===== config.mk =====
export PLATFORM = asap7
export DESIGN_NAME = peak_meter
export DESIGN_NICKNAME = d
export VERILOG_FILES = /design/src/rtl/peak_meter_pkg.sv /design/src/rtl/peak_meter_abs_mag.sv /design/src/rtl/peak_meter.sv
export SDC_FILE = /design/constraint.sdc
export NUM_CORES = 1
export LEC_CHECK = 0
export ABC_CLOCK_PERIOD_IN_PS = 320
export BUFFER_PORTS_ARGS = -buffer_cell BUFx3_ASAP7_75t_R
export CAP_MARGIN = 20
export CORE_MARGIN = 2
export CORE_UTILIZATION = 53
export CORNER = BC
export DETAILED_ROUTE_END_ITERATION = 7
export GPL_TIMING_DRIVEN = 0
export PLACE_DENSITY = 0.78
export SETUP_SLACK_MARGIN = 15.0
export SYNTH_ARGS = -nofsm -noshare
export SYNTH_HDL_FRONTEND = slang
export SYNTH_SLANG_ARGS = --single-unit

===== constraint.sdc =====
# times in ps, capacitances in fF
create_clock -name clk -period 320 [get_ports clk]
set_input_delay 16 -clock clk [delete_from_list [all_inputs] [get_ports clk]]
set_output_delay 16 -clock clk [all_outputs]
set_load 3 [all_outputs]

===== src/rtl/peak_meter_pkg.sv =====
// Shared types and constants for the peak-hold meter.
package peak_meter_pkg;

  typedef enum logic [1:0] {
    ST_IDLE  = 2'd0,
    ST_HOLD  = 2'd1,
    ST_DECAY = 2'd2
  } state_t;

  localparam int BAR_LEDS = 8;

  // Thermometer code: bit i is lit when level exceeds i.
  function automatic logic [BAR_LEDS-1:0] thermo(input logic [3:0] level);
    logic [BAR_LEDS-1:0] t;
    t = '0;
    for (int i = 0; i < BAR_LEDS; i++) begin
      t[i] = (level > 4'(i));
    end
    return t;
  endfunction

endpackage


===== src/rtl/peak_meter_abs_mag.sv =====
// Signed-to-magnitude conversion; the most-negative code maps to 2^(WIDTH-1)
// without overflow because the result is read as unsigned.
module abs_mag #(
  parameter int WIDTH = 16
) (
  input  logic [WIDTH-1:0] smpl,
  output logic [WIDTH-1:0] mag
);

  always_comb begin
    mag = smpl;
    if (smpl[WIDTH-1]) begin
      mag = ~smpl + WIDTH'(1);
    end
  end

endmodule


===== src/rtl/peak_meter.sv =====
// Peak-hold meter: tracks |smpl|, holds for HOLD valid samples, then decays.
// Optional sticky full-scale flag enabled by defining CLIP_DETECT_EN.
//
// state    | meaning
// ST_IDLE  | peak is zero, waiting for a nonzero sample
// ST_HOLD  | peak held, hold_cnt counts valid samples below peak
// ST_DECAY | peak reduced by DECAY_STEP every DECAY_PER valid samples
module peak_meter
  import peak_meter_pkg::*;
#(
  parameter int              WIDTH      = 16,
  parameter int              HOLD       = 1024,
  parameter int              DECAY_PER  = 64,
  parameter logic [WIDTH-1:0] DECAY_STEP = WIDTH'('h0100)
) (
  input  logic                clk,
  input  logic                rst_n,
  input  logic [WIDTH-1:0]    smpl,
  input  logic                vld,
  input  logic                clr,
  output logic [WIDTH-1:0]    peak,
  output logic [BAR_LEDS-1:0] bar,
  output logic                new_pk,
  output logic                clip
);

  localparam int HW = $clog2(HOLD + 1);
  localparam int DW = $clog2(DECAY_PER + 1);
  localparam logic [HW-1:0] HOLD_TC = HW'(HOLD - 1);
  localparam logic [DW-1:0] DEC_TC  = DW'(DECAY_PER - 1);

  state_t           state;
  logic [HW-1:0]    hold_cnt;
  logic [DW-1:0]    dec_cnt;
  logic [WIDTH-1:0] mag;
  logic [WIDTH-1:0] decayed;
  logic             take_new;

  abs_mag #(.WIDTH(WIDTH)) u_abs_mag (
    .smpl (smpl),
    .mag  (mag)
  );

  // Saturating subtract: the peak never wraps below zero.
  always_comb begin
    decayed = '0;
    if (peak > DECAY_STEP) begin
      decayed = peak - DECAY_STEP;
    end
  end

  always_comb begin
    take_new = (mag >= peak) && (mag != '0);
  end

  always_ff @(posedge clk or negedge rst_n) begin
    if (!rst_n) begin
      state    <= ST_IDLE;
      peak     <= '0;
      hold_cnt <= '0;
      dec_cnt  <= '0;
      new_pk   <= 1'b0;
    end else begin
      new_pk <= 1'b0;
      if (clr) begin
        state    <= ST_IDLE;
        peak     <= '0;
        hold_cnt <= '0;
        dec_cnt  <= '0;
      end else if (vld) begin
        if (take_new) begin
          peak     <= mag;
          hold_cnt <= '0;
          dec_cnt  <= '0;
          state    <= ST_HOLD;
          new_pk   <= (mag > peak);
        end else if (mag < peak) begin
          case (state)
            ST_HOLD: begin
              if (hold_cnt == HOLD_TC) begin
                state    <= ST_DECAY;
                hold_cnt <= '0;
                dec_cnt  <= '0;
              end else begin
                hold_cnt <= hold_cnt + 1'b1;
              end
            end
            ST_DECAY: begin
              if (dec_cnt == DEC_TC) begin
                peak    <= decayed;
                dec_cnt <= '0;
                if (decayed == '0) begin
                  state <= ST_IDLE;
                end
              end else begin
                dec_cnt <= dec_cnt + 1'b1;
              end
            end
            default: begin
            end
          endcase
        end
      end
    end
  end

  always_comb begin
    bar = thermo(peak[WIDTH-1:WIDTH-4]);
  end

`ifdef CLIP_DETECT_EN
  localparam logic [WIDTH-1:0] FS_POS = {1'b0, {(WIDTH-1){1'b1}}};
  localparam logic [WIDTH-1:0] FS_NEG = {1'b1, {(WIDTH-1){1'b0}}};

  logic clip_q;

  always_ff @(posedge clk or negedge rst_n) begin
    if (!rst_n) begin
      clip_q <= 1'b0;
    end else if (clr) begin
      clip_q <= 1'b0;
    end else if (vld && ((smpl == FS_POS) || (smpl == FS_NEG))) begin
      clip_q <= 1'b1;
    end
  end

  assign clip = clip_q;
`else
  assign clip = 1'b0;
`endif

endmodule


==> impl_metrics.yaml, run 1 <==
layout:
  final_cell_area_um2: 58.4
  multi_input_area_um2: 29.2
  area.sequential_um2: 14.0
  layout.filler_cells: 482
  antennaDiodeCount: 0
  synthToLayoutAreaGrowth_pct: 25.1
  finish.utilization_pct: 68.5
  post_route_cells_drive_above_1_share_pct: 40.4
  final_net_count: 499
timing:
  setup_ws_ps: 3.13
  report.final.hold_viol_count: 0
  grt_setup_unrepaired: "true"
  timing.max_slew.rel_slack_pct: 59.1
  tightest_slew_ps: 131
  period_needed_ps: 317
  tns_setup_ps: 0
  layout_worst_path_cycle_share_pct: 99.0
  finalSetupViolations: 0
  fmax_mhz: 3160
  skew_ps: 3.47
  slew_violations: 0
critical_path:
  path_delay_family: "compound AO/OA/AOI/OAI gates"
  timing.critical_path.cells: "MAJx2 > OR2x2 > AO21x1 > OA211x2 > OA22x2 > OA21x2 > OA211x2 > OR3x1 > BUFx6f > OA21x2 > BUFx6f > OA211x2 > AOI21x1"
  crit_buf_inv: 2
  type_of_the_setup_path_with_the_least_slack: "flop to flop"
  worstSetupStartpointType: "flop"
  worstRegToRegCells: 13
  worstReg2RegEnd: "peak[8]"
  crit_path_most_repeated_cell: "OA211x2_ASAP7_75t_R"
  crit_fanout: 7
  endpoint_class_of_the_critical_path: "flop"
  r2r_start: "peak[1]"
  cp_data_required_time_ps: 347
  max_stage_delay_ps: 53
  worstPathArrival_ps: 344
  worst_path_max_delay_cell: "DFFASRHQNx1_ASAP7_75t_R"
  setup.reg_to_reg.worst_slack_ps: 3
clock_tree:
  cts.root.buffer_cell: "BUFx2_ASAP7_75t_R"
  h_tree_level_count: 2
  clkSlewWorstSetupHoldPaths_ps: 27
  ctsLongestPathBuffers: 2
  insertion_delay_ps: 40
  cts_tree: "built"
  cts_sinks: 37
  cts_inserted_buffers: 5
route:
  drtAntennaViolNets: 0
  first_iter_violations: 145
  wl_m3_um: 522
  wl_um: 989
  routed_m4_length_um: 102
  routed_wire_length_per_instance_um: 1.80
  detail_route.first_pass.iterations: 3
  post-route-drc-count: 0
  vias_per_cell: 6.87
  routed-via-count: 3767
  m2_routed_wirelength_after_detailed_routing_um: 342
worst_hold_path:
  min_path_type: "primary input to flop"
  timing.hold.worst_path_depth: 4
  hold_end: "peak[3]"
  hold_path_start: "smpl[3]"
floorplan:
  die_area_um2: 179
  pin_count: 46
  initial_core_util_pct: 54.8
  fp.coreArea_um2: 85.3
  rows: 34
  die_w_um: 13.4
  floorplan.die.height_um: 13.4
flow_run:
  cap_violations: 0
synthesis:
  synthTopCellsByArea: "DFFASRHQNx1_ASAP7_75t_R 30%, XNOR2x2_ASAP7_75t_R 7.2%, AO21x1_ASAP7_75t_R 6.0%, INVx1_ASAP7_75t_R 4.8%, OA21x2_ASAP7_75t_R 3.7%"
  netlist.top_cell.by_area: "DFFASRHQNx1_ASAP7_75t_R"
  asyncSetResetFlopFracSynth_pct: 100
  synthFlopType: "DFFASRHQNx1_ASAP7_75t_R"
  synthesis.area_per_instance_um2: 0.129
  synth_seq_cells: 37
  synth-warning-count: 1
  synthCells: 363
  post_synth_instance_area_um2: 46.7
  yosys.area.top_type_share_pct: 30.0
  register_area_share_after_synthesis_pct: 30.0
  ys_types: 38
place:
  placedInstanceArea_um2: 54.9
  dpl_wire_length_um: 732
  port-buffer-count: 42
  globalplace.congestion: 0.549
  dp_slack_ps: -33.5
global_routing:
  grt_util_all_layers_pct: 6.82
  grt_start_max_net_pins: 38
  overflow: 0
  grt_pass1_vias: 3492
  grt_first_pass_wirelength_um: 1640
power_and_ir_drop:
  power_per_cell_area_nw_per_um2: 18900
  totalPowerFinal_uw: 1100
  power.clock.fraction_pct: 9.2
  pwr-share-seq_pct: 20.8
  internal_power_uw: 614
  largest_vdd_supply_drop_mv: 4.70
  logic_gate_share_of_total_power_pct: 69.9
  power.switching_fraction_pct: 44.4
  switching_power_uw: 490
  p_leak_uw: 0.0338
run_status:
  status: "completed"
[routing by layer]
layer / global-route usage [%] / up-vias / part of all wire [%]
M7: 0 / - / 0
M6: 0 / 0 / 0
M5: 1.69 / 0 / 2.2
M4: 2.27 / 33 / 10
M3: 14.9 / 212 / 53
M2: 13.9 / 2055 / 35
M1: - / 1467 / -
[stage by stage]
| stage | cells | hold WS (ps) |
|---|---|---|
| floorplan | 399 | -0.903 |
| global placement | 509 | 27.0 |
| detailed placement | 509 | 26.8 |
| CTS | 542 | 1.27 |
| global route | 548 | 3.94 |
| finish | 548 | 6.60 |
[how the worst max path moves through the flow]
| stage | from | to | slack (ps) | depth (start not counted) |
|---|---|---|---|---|
| final | peak[1] | peak[8] | 3 | 13 |
| after global placement | smpl[3] | peak[8] | -33 | 15 |
| after CTS | peak[1] | peak[8] | 4 | 13 |
| after global routing | peak[1] | peak[8] | -6 | 13 |
| after floorplan | smpl[0] | peak[8] | -16 | 15 |
| after detailed placement | smpl[3] | peak[8] | -34 | 15 |
[repair_timing]
action,CTS,global route
setup buffers,14,5
gates cloned,3,0
pin swaps,16,4
hold buffers,8,1
gates resized for setup,8,0
endpoints found under the setup margin,35,34
hold endpoints to repair,41,1
[power groups by stage]
stage / combinational [uW] / clock [uW] / sequential (uW)
final: 773 / 102 / 230
after global routing: 805 / 110 / 234
after CTS: 760 / 104 / 229
after detailed placement: 706 / 0 / 239
after global placement: 702 / 0 / 238
after floorplan: 572 / 0 / 231
[placed cells by master (no fill, tap or decap), drive strengths merged]
cell type / synthesis / final
AND2: 14 / 14
AND3: 12 / 12
AND4: 15 / 15
AND5: 3 / 3
AO21: 32 / 32
AO22: 9 / 9
AO221: 4 / 4
AO31: 2 / 2
AO32: 8 / 8
AOI21: 5 / 5
AOI221: 1 / 1
BUF: 17 / 96
DFFASRHQN: 37 / 37
INV: 51 / 53
MAJ: 3 / 3
NAND2: 17 / 17
NOR2: 15 / 15
NOR3: 2 / 2
OA21: 17 / 17
OA211: 5 / 5
OA22: 2 / 2
OA31: 4 / 4
OAI21: 13 / 13
OAI22: 8 / 8
OR2: 13 / 13
OR3: 15 / 15
OR4: 7 / 7
OR5: 2 / 2
TIEHI: 1 / 37
TIELO: 1 / 1
XNOR2: 22 / 22
XOR2: 6 / 6
[kinds of logic after synthesis]
family / Yosys count / share of synthesized area [%]
buffers and inverters: 68 / 8.34
flip-flops: 37 / 30.0
other: 2 / 0.187
AND/OR/NAND/NOR: 115 / 23.3
AO/OA/AOI/OAI: 110 / 27.7
adder cells (fa/ha/maj): 3 / 0.843
XOR/XNOR: 28 / 9.65
[flip-flops by register name (all words and copies together), names as in the netlist]
name / cells
dec_cnt: 7
peak: 16
state: 2
hold_cnt: 11
new_pk: 1
[layout make-up]
class | count | area share [%]
tap | 68 | 3.39
inverter | 51 | 3.84
sequential | 37 | 24.0
tie | 38 | 2.85
timing repair buffer | 73 | 11.0
clock inverter | 2 | 0.275
multi-input combinational | 256 | 49.9
buffer | 17 | 3.79
clock buffer | 6 | 0.923
[synth_stat cells (all sizes together), types with 9 or more instances]
library cell  count
OR2              13
NOR2             15
AO22              9
OAI21            13
AO21             32
OR3              15
AND2             14
OA21             17
XNOR2            22
BUF              17
INV              51
AND4             15
NAND2            17
AND3             12
DFFASRHQN        37
[tightest hold or removal path, stage by stage]
cell	delay (ps)
BUFx3_ASAP7_75t_R	10
XOR2x2_ASAP7_75t_R	21
INVx1_ASAP7_75t_R	7
OAI22x1_ASAP7_75t_R	6
No activity file was read; power rests on OpenSTA's default activity.
==> run 2, diff against run 1 <==
--- a/config.mk
+++ b/config.mk
@@ -13,8 +13,10 @@
 export CORNER = BC
 export DETAILED_ROUTE_END_ITERATION = 7
 export GPL_TIMING_DRIVEN = 0
-export PLACE_DENSITY = 0.78
+export PLACE_DENSITY = 0.81
 export SETUP_SLACK_MARGIN = 15.0
 export SYNTH_ARGS = -nofsm -noshare
 export SYNTH_HDL_FRONTEND = slang
+export SYNTH_HIERARCHICAL = 1
+export SYNTH_MINIMUM_KEEP_SIZE = 0
 export SYNTH_SLANG_ARGS = --single-unit
==> impl_metrics.yaml, run 2 <==
floorplan:
  rows: 34
  die_area_um2: 180
  initial_core_util_pct: 54.6
  floorplan.die.height_um: 13.4
  die_w_um: 13.4
  pin_count: 46
  fp.coreArea_um2: 85.8
synthesis:
  asyncSetResetFlopFracSynth_pct: 100
  synth_seq_cells: 37
  ys_types: 46
  post_synth_instance_area_um2: 46.8
  synth_top_cells_by_count: "51 x INVx1_ASAP7_75t_R, 37 x DFFASRHQNx1_ASAP7_75t_R, 24 x AO21x1_ASAP7_75t_R"
  synthFlopType: "DFFASRHQNx1_ASAP7_75t_R"
  synthTopCellsByArea: "DFFASRHQNx1_ASAP7_75t_R 30%, INVx1_ASAP7_75t_R 4.8%, AO21x1_ASAP7_75t_R 4.5%, AO22x1_ASAP7_75t_R 3.6%, XOR2x2_ASAP7_75t_R 3.4%"
  yosys.area.top_type_share_pct: 29.9
  synthesis.area_per_instance_um2: 0.132
  synthCells: 356
  yosysMostFrequentCell: "INVx1_ASAP7_75t_R"
  register_area_share_after_synthesis_pct: 29.9
  synth-warning-count: 33
  netlist.top_cell.by_area: "DFFASRHQNx1_ASAP7_75t_R"
flow_run:
  cap_violations: 0
clock_tree:
  cts_sinks: 37
  clkSlewWorstSetupHoldPaths_ps: 29
  ctsLongestPathBuffers: 2
  h_tree_level_count: 2
  insertion_delay_ps: 41
  cts_tree: "built"
  cts.root.buffer_cell: "BUFx2_ASAP7_75t_R"
  cts_inserted_buffers: 5
power_and_ir_drop:
  largest_vdd_supply_drop_mv: 4.58
  switching_power_uw: 425
  totalPowerFinal_uw: 960
  power_per_cell_area_nw_per_um2: 16500
  internal_power_uw: 535
  p_leak_uw: 0.0340
  power.clock.fraction_pct: 13.4
  logic_gate_share_of_total_power_pct: 66.0
  power.switching_fraction_pct: 44.3
  pwr-share-seq_pct: 20.6
layout:
  final_net_count: 482
  register_with_the_most_flip_flops: "peak"
  layout_top_registers: "peak: 16 flops, hold_cnt: 11 flops, dec_cnt: 7 flops"
  finish.utilization_pct: 68.0
  layout_common_cells: "56 x BUFx3_ASAP7_75t_R, 51 x INVx1_ASAP7_75t_R, 37 x DFFASRHQNx1_ASAP7_75t_R, 37 x TIEHIx1_ASAP7_75t_R, 22 x AO21x1_ASAP7_75t_R"
  largest_register_ff_count: 16
  synthToLayoutAreaGrowth_pct: 24.4
  post_route_cells_drive_above_1_share_pct: 40.8
  layout.cells.most_common: "BUFx3_ASAP7_75t_R"
  antennaDiodeCount: 0
  final_cell_area_um2: 58.3
  layout.filler_cells: 450
route:
  post-route-drc-count: 0
  first_iter_violations: 104
  routed_m4_length_um: 108
  routed-via-count: 3805
  wl_m3_um: 504
  drtAntennaViolNets: 0
  m2_routed_wirelength_after_detailed_routing_um: 351
  vias_per_cell: 7.17
  wl_um: 1000
  routed_wire_length_per_instance_um: 1.89
  detail_route.first_pass.iterations: 4
worst_hold_path:
  hold_end: "peak[13]"
  timing.hold.worst_path_depth: 3
  hold_path_start: "smpl[13]"
  min_path_type: "primary input to flop"
critical_path:
  crit_fanout: 7
  crit_buf_inv: 2
  worstRegToRegCells: 9
  setup.reg_to_reg.worst_slack_ps: 51
  timing.critical_path.cells: "BUFx12f > OR4x2 > OR5x2 > OA21x2 > XOR2x1 > OR4x1 > OR5x1 > NOR2x1 > AO211x2 > AND3x4 > BUFx6f > AO21x2 > OA31x2"
  cp_data_required_time_ps: 346
  r2r_start: "peak[3]"
  worstPathArrival_ps: 332
  max_stage_delay_ps: 41
  type_of_the_setup_path_with_the_least_slack: "primary input to flop"
  endpoint_class_of_the_critical_path: "flop"
  worstReg2RegEnd: "hold_cnt[10]"
  crit_cells: 13
  worst_path_max_delay_cell: "OR5x2_ASAP7_75t_R"
  path_delay_family: "simple AND/OR/NAND/NOR gates"
  worstSetupStartpointType: "primary input"
timing:
  period_needed_ps: 305
  finalSetupViolations: 0
  grt_setup_unrepaired: "true"
  slew_violations: 0
  fin_hold_ws_ps: 4.19
  tightest_slew_ps: 122
  fmax_mhz: 3270
  skew_ps: 4.95
  layout_worst_path_cycle_share_pct: 95.5
  report.final.hold_viol_count: 0
  timing.max_slew.rel_slack_pct: 61.9
global_routing:
  grt_pass1_vias: 3585
  grt_start_max_net_pins: 38
  grt_first_pass_wirelength_um: 1640
  overflow: 0
  grt_util_all_layers_pct: 6.74
place:
  globalplace.congestion: 0.594
  placedInstanceArea_um2: 55.0
  dpl_wire_length_um: 757
  port-buffer-count: 42
run_status:
  status: "completed"
## run 2: what timing repair did
action / in CTS / in global routing
setup buffers: 9 / 7
resized for setup: 9 / 4
hold endpoints to repair: 37 / 0
pin swaps: 15 / 16
hold buffers: 2 / 0
endpoints found under the setup margin: 22 / 34
cloned: 2 / 1
## run 2: worst max path at each step
stage | start | endpoint | slack [ps]
finish | smpl[2] | dec_cnt[3] | 15
global route | smpl[2] | dec_cnt[3] | 12
CTS | smpl[2] | hold_cnt[10] | 8
detailed placement | smpl[1] | dec_cnt[3] | -35
global placement | smpl[1] | dec_cnt[3] | -33
floorplan | smpl[1] | dec_cnt[3] | -0.1
## run 2: cells by family after synthesis
group,Yosys count,synth area share (%)
xor gates and xnor gates,25,8.84
and+or+nand+nor,116,24.1
AOI/OAI and AO/OA,107,28.8
other,2,0.187
buffers and inverters,67,7.63
adders and majority gates,2,0.560
DFF,37,29.9
## run 2: layout make-up
class	instances	area (um2)	share of cell area [%]
multi-input cells	251	30.0	51.5
clock inverters	1	0.0875	0.150
plain buffers	15	1.49	2.55
tie cells	38	1.66	2.85
repair buffers	62	5.92	10.2
flip-flops and latches	37	14.0	24.1
clock buffers	7	0.831	1.43
well taps	68	1.98	3.40
inverters	52	2.29	3.93
## run 2: power by group through the flow
stage	logic (uW)	registers (uW)	clock network, uW
final	633	198	129
after detailed placement	593	201	0
after global routing	658	200	136
after floorplan	476	196	0
after global placement	588	200	0
after CTS	607	197	131
## run 2: layer usage
metal  GRT usage, %  vias to the layer above  part of all wire, %
M7                0                        -                    0
M6                0                        0                    0
M5             1.92                        0                  3.6
M4             2.47                       38                   11
M3             14.0                      242                   50
M2             14.3                     2073                   35
M1                -                     1452                    -
## run 2: worst register-to-register path, delay by kind of cell, from the launching register on
kind | cells | stage delay, ps
AOI/OAI and AO/OA | 3 | 65
xor gates and xnor gates | 1 | 23
buffers and inverters | 2 | 36
DFF | 1 | 60
and+or+nand+nor | 3 | 72
## run 2: per-stage QoR
stage | setup TNS (ps) | worst slack [ps] | cells
5_1_grt | 0 | 12.2 | 531
2_1_floorplan | -0.106 | -0.106 | 392
3_5_place_dp | -964 | -34.6 | 502
6_report | 0 | 14.5 | 531
4_1_cts | 0 | 8.45 | 523
3_3_place_gp | -922 | -33.4 | 502
==> run 3, diff against run 2 <==
--- a/config.mk
+++ b/config.mk
@@ -5,15 +5,16 @@
 export SDC_FILE = /design/constraint.sdc
 export NUM_CORES = 1
 export LEC_CHECK = 0
-export ABC_CLOCK_PERIOD_IN_PS = 320
+export ABC_CLOCK_PERIOD_IN_PS = 360
 export BUFFER_PORTS_ARGS = -buffer_cell BUFx3_ASAP7_75t_R
 export CAP_MARGIN = 20
 export CORE_MARGIN = 2
-export CORE_UTILIZATION = 53
+export CORE_UTILIZATION = 60
 export CORNER = BC
 export DETAILED_ROUTE_END_ITERATION = 7
 export GPL_TIMING_DRIVEN = 0
-export PLACE_DENSITY = 0.81
+export PLACE_DENSITY = 0.87
+export RECOVER_POWER = 50
 export SETUP_SLACK_MARGIN = 15.0
 export SYNTH_ARGS = -nofsm -noshare
 export SYNTH_HDL_FRONTEND = slang
==> constraint.sdc (replaced) <==
# times in ps, capacitances in fF
create_clock -name clk -period 360 [get_ports clk]
set_input_delay 18 -clock clk [delete_from_list [all_inputs] [get_ports clk]]
set_output_delay 18 -clock clk [all_outputs]
set_load 3 [all_outputs]
==> impl_metrics.yaml, run 3 (synthesized netlist as in run 2, its figures left out) <==
run_status:
  status: "completed"
global_routing:
  grt_first_pass_wirelength_um: 1570
  grt_pass1_vias: 3416
  grt_util_all_layers_pct: 7.02
  grt_start_max_net_pins: 24
  overflow: 0
place:
  dpl_wire_length_um: 758
  globalplace.congestion: 0.560
  port-buffer-count: 42
route:
  routed_wire_length_per_instance_um: 1.89
  wl_um: 967
  first_iter_violations: 108
  post-route-drc-count: 0
  detail_route.first_pass.iterations: 4
  vias_per_cell: 7.31
  drtAntennaViolNets: 0
  routed-via-count: 3745
clock_tree:
  clkSlewWorstSetupHoldPaths_ps: 30
  cts_sinks: 37
  cts.root.buffer_cell: "BUFx2_ASAP7_75t_R"
  h_tree_level_count: 2
  insertion_delay_ps: 41
  ctsLongestPathBuffers: 2
  cts_inserted_buffers: 5
  cts_tree: "built"
floorplan:
  die_w_um: 12.8
  pin_count: 46
  fp.coreArea_um2: 75.6
  die_area_um2: 165
  initial_core_util_pct: 62.0
  floorplan.die.height_um: 12.8
  rows: 32
timing:
  finalSetupViolations: 0
  layout_worst_path_cycle_share_pct: 94.2
  report.final.hold_viol_count: 0
  tightest_slew_ps: 75.1
  fmax_mhz: 2950
  skew_ps: 5.27
  timing.max_slew.rel_slack_pct: 76.5
  slew_violations: 0
  grt_setup_unrepaired: "false"
  period_needed_ps: 339
layout:
  layout_common_cells: "51 x INVx1_ASAP7_75t_R, 37 x DFFASRHQNx1_ASAP7_75t_R, 37 x TIEHIx1_ASAP7_75t_R"
  largest_register_ff_count: 16
  register_with_the_most_flip_flops: "peak"
  synthToLayoutAreaGrowth_pct: 17.9
  post_route_cells_drive_above_1_share_pct: 37.5
  antennaDiodeCount: 0
  finish.utilization_pct: 73.1
  final_net_count: 467
  area.sequential_um2: 14.0
  multi_input_area_um2: 29.2
  layout.filler_cells: 405
  layout.cells.most_common: "INVx1_ASAP7_75t_R"
  layout_top_registers: "peak: 16 flops, hold_cnt: 11 flops, dec_cnt: 7 flops"
flow_run:
  cap_violations: 0
power_and_ir_drop:
  p_leak_uw: 0.0308
  totalPowerFinal_uw: 797
  power_per_cell_area_nw_per_um2: 14400
  largest_vdd_supply_drop_mv: 4.25
critical_path:
  worstSetupStartpointType: "primary input"
  crit_fanout: 10
  worstPathArrival_ps: 365
  cp_data_required_time_ps: 386
  endpoint_class_of_the_critical_path: "flop"
  type_of_the_setup_path_with_the_least_slack: "primary input to flop"
worst_hold_path:
  min_path_type: "primary input to flop"
-- run 3: changes by cell type in the layout (fill, tap and decap cells not counted), moves of 2 or more --
cell	delta
AND5x1_ASAP7_75t_R	+2
BUFx2_ASAP7_75t_R	+17
NAND2x2_ASAP7_75t_R	-2
AO21x1_ASAP7_75t_R	+2
BUFx3_ASAP7_75t_R	-21
AND5x2_ASAP7_75t_R	-2
AO21x2_ASAP7_75t_R	-2
BUFx6f_ASAP7_75t_R	-8
NAND2x1_ASAP7_75t_R	+2
-- run 3: final timing paths --
path / startpoint / endpoint / slack (ps) / depth (start not counted)
setup / recovery: smpl[0] / dec_cnt[3] / 21 / 13
hold / removal: smpl[14] / peak[14] / 5 / 3
setup reg to reg: peak[15] / hold_cnt[8] / 86 / 8
hold reg to reg: dec_cnt[6] / dec_cnt[6] / 39 / 1
max in group asynchronous: rst_n / hold_cnt[6] / 285 / 5
min in group asynchronous: rst_n / dec_cnt[2] / 13 / 4
-- run 3: critical path: stages --
cell                 delay [ps]
BUFx3_ASAP7_75t_R            13
OR4x2_ASAP7_75t_R            35
OR5x2_ASAP7_75t_R            46
OA21x2_ASAP7_75t_R           22
XOR2x1_ASAP7_75t_R           22
OR4x1_ASAP7_75t_R            28
OR5x1_ASAP7_75t_R            39
NOR2x1_ASAP7_75t_R           18
AO211x2_ASAP7_75t_R          26
AND3x2_ASAP7_75t_R           28
BUFx4f_ASAP7_75t_R           21
AO21x1_ASAP7_75t_R           20
OA31x2_ASAP7_75t_R           23
-- run 3: metal layers --
metal / track usage (%) / up-vias / routed length, um
M2: 14.6 / 2021 / 315
M4: 2.63 / 37 / 115
M1: - / 1421 / -
M5: 1.96 / 0 / 33
M3: 14.8 / 266 / 501
M6: 0 / 0 / 0
M7: 0 / - / 0
-- run 3: metrics by stage --
step / setup TNS, ps / area, um2 / setup slack, ps / hold slack, ps / std cells
6_report: 0 / 55.2 / 21.0 / 5.46 / 512
5_1_grt: 0 / 55.2 / 16.4 / 4.16 / 512
4_1_cts: 0 / 55.2 / 19.3 / 5.61 / 510
3_5_place_dp: -280 / 54.0 / -19.3 / 31.9 / 498
3_3_place_gp: -230 / 54.0 / -17.7 / 31.8 / 498
2_1_floorplan: 0 / 48.4 / 15.6 / 1.10 / 392
-- run 3: final cells by class --
type	instances	area share [%]
tie cells	38	3.01
repair buffers	48	7.21
inverters	52	4.14
flip-flops and latches	37	25.4
clock inverters	1	0.158
plain buffers	15	2.32
clock buffers	7	1.50
multi-input cells	250	52.9
well taps	64	3.38
-- run 3: repair_timing --
item / 4_1_cts / 5_1_grt
setup buffers: 0 / 2
hold buffers: 4 / 0
hold endpoints to repair: 37 / 0
resized for setup: 0 / 2
endpoints found under the setup margin: 0 / 6
-- run 3: power by group --
| group | switching [uW] | leakage, uW | total [uW] | internal [uW] |
|---|---|---|---|---|
| logic | 273 | 0.0262 | 506 | 233 |
| clock network | 57.4 | 0.000739 | 116 | 58.3 |
| registers | 32.3 | 0.00381 | 175 | 143 |
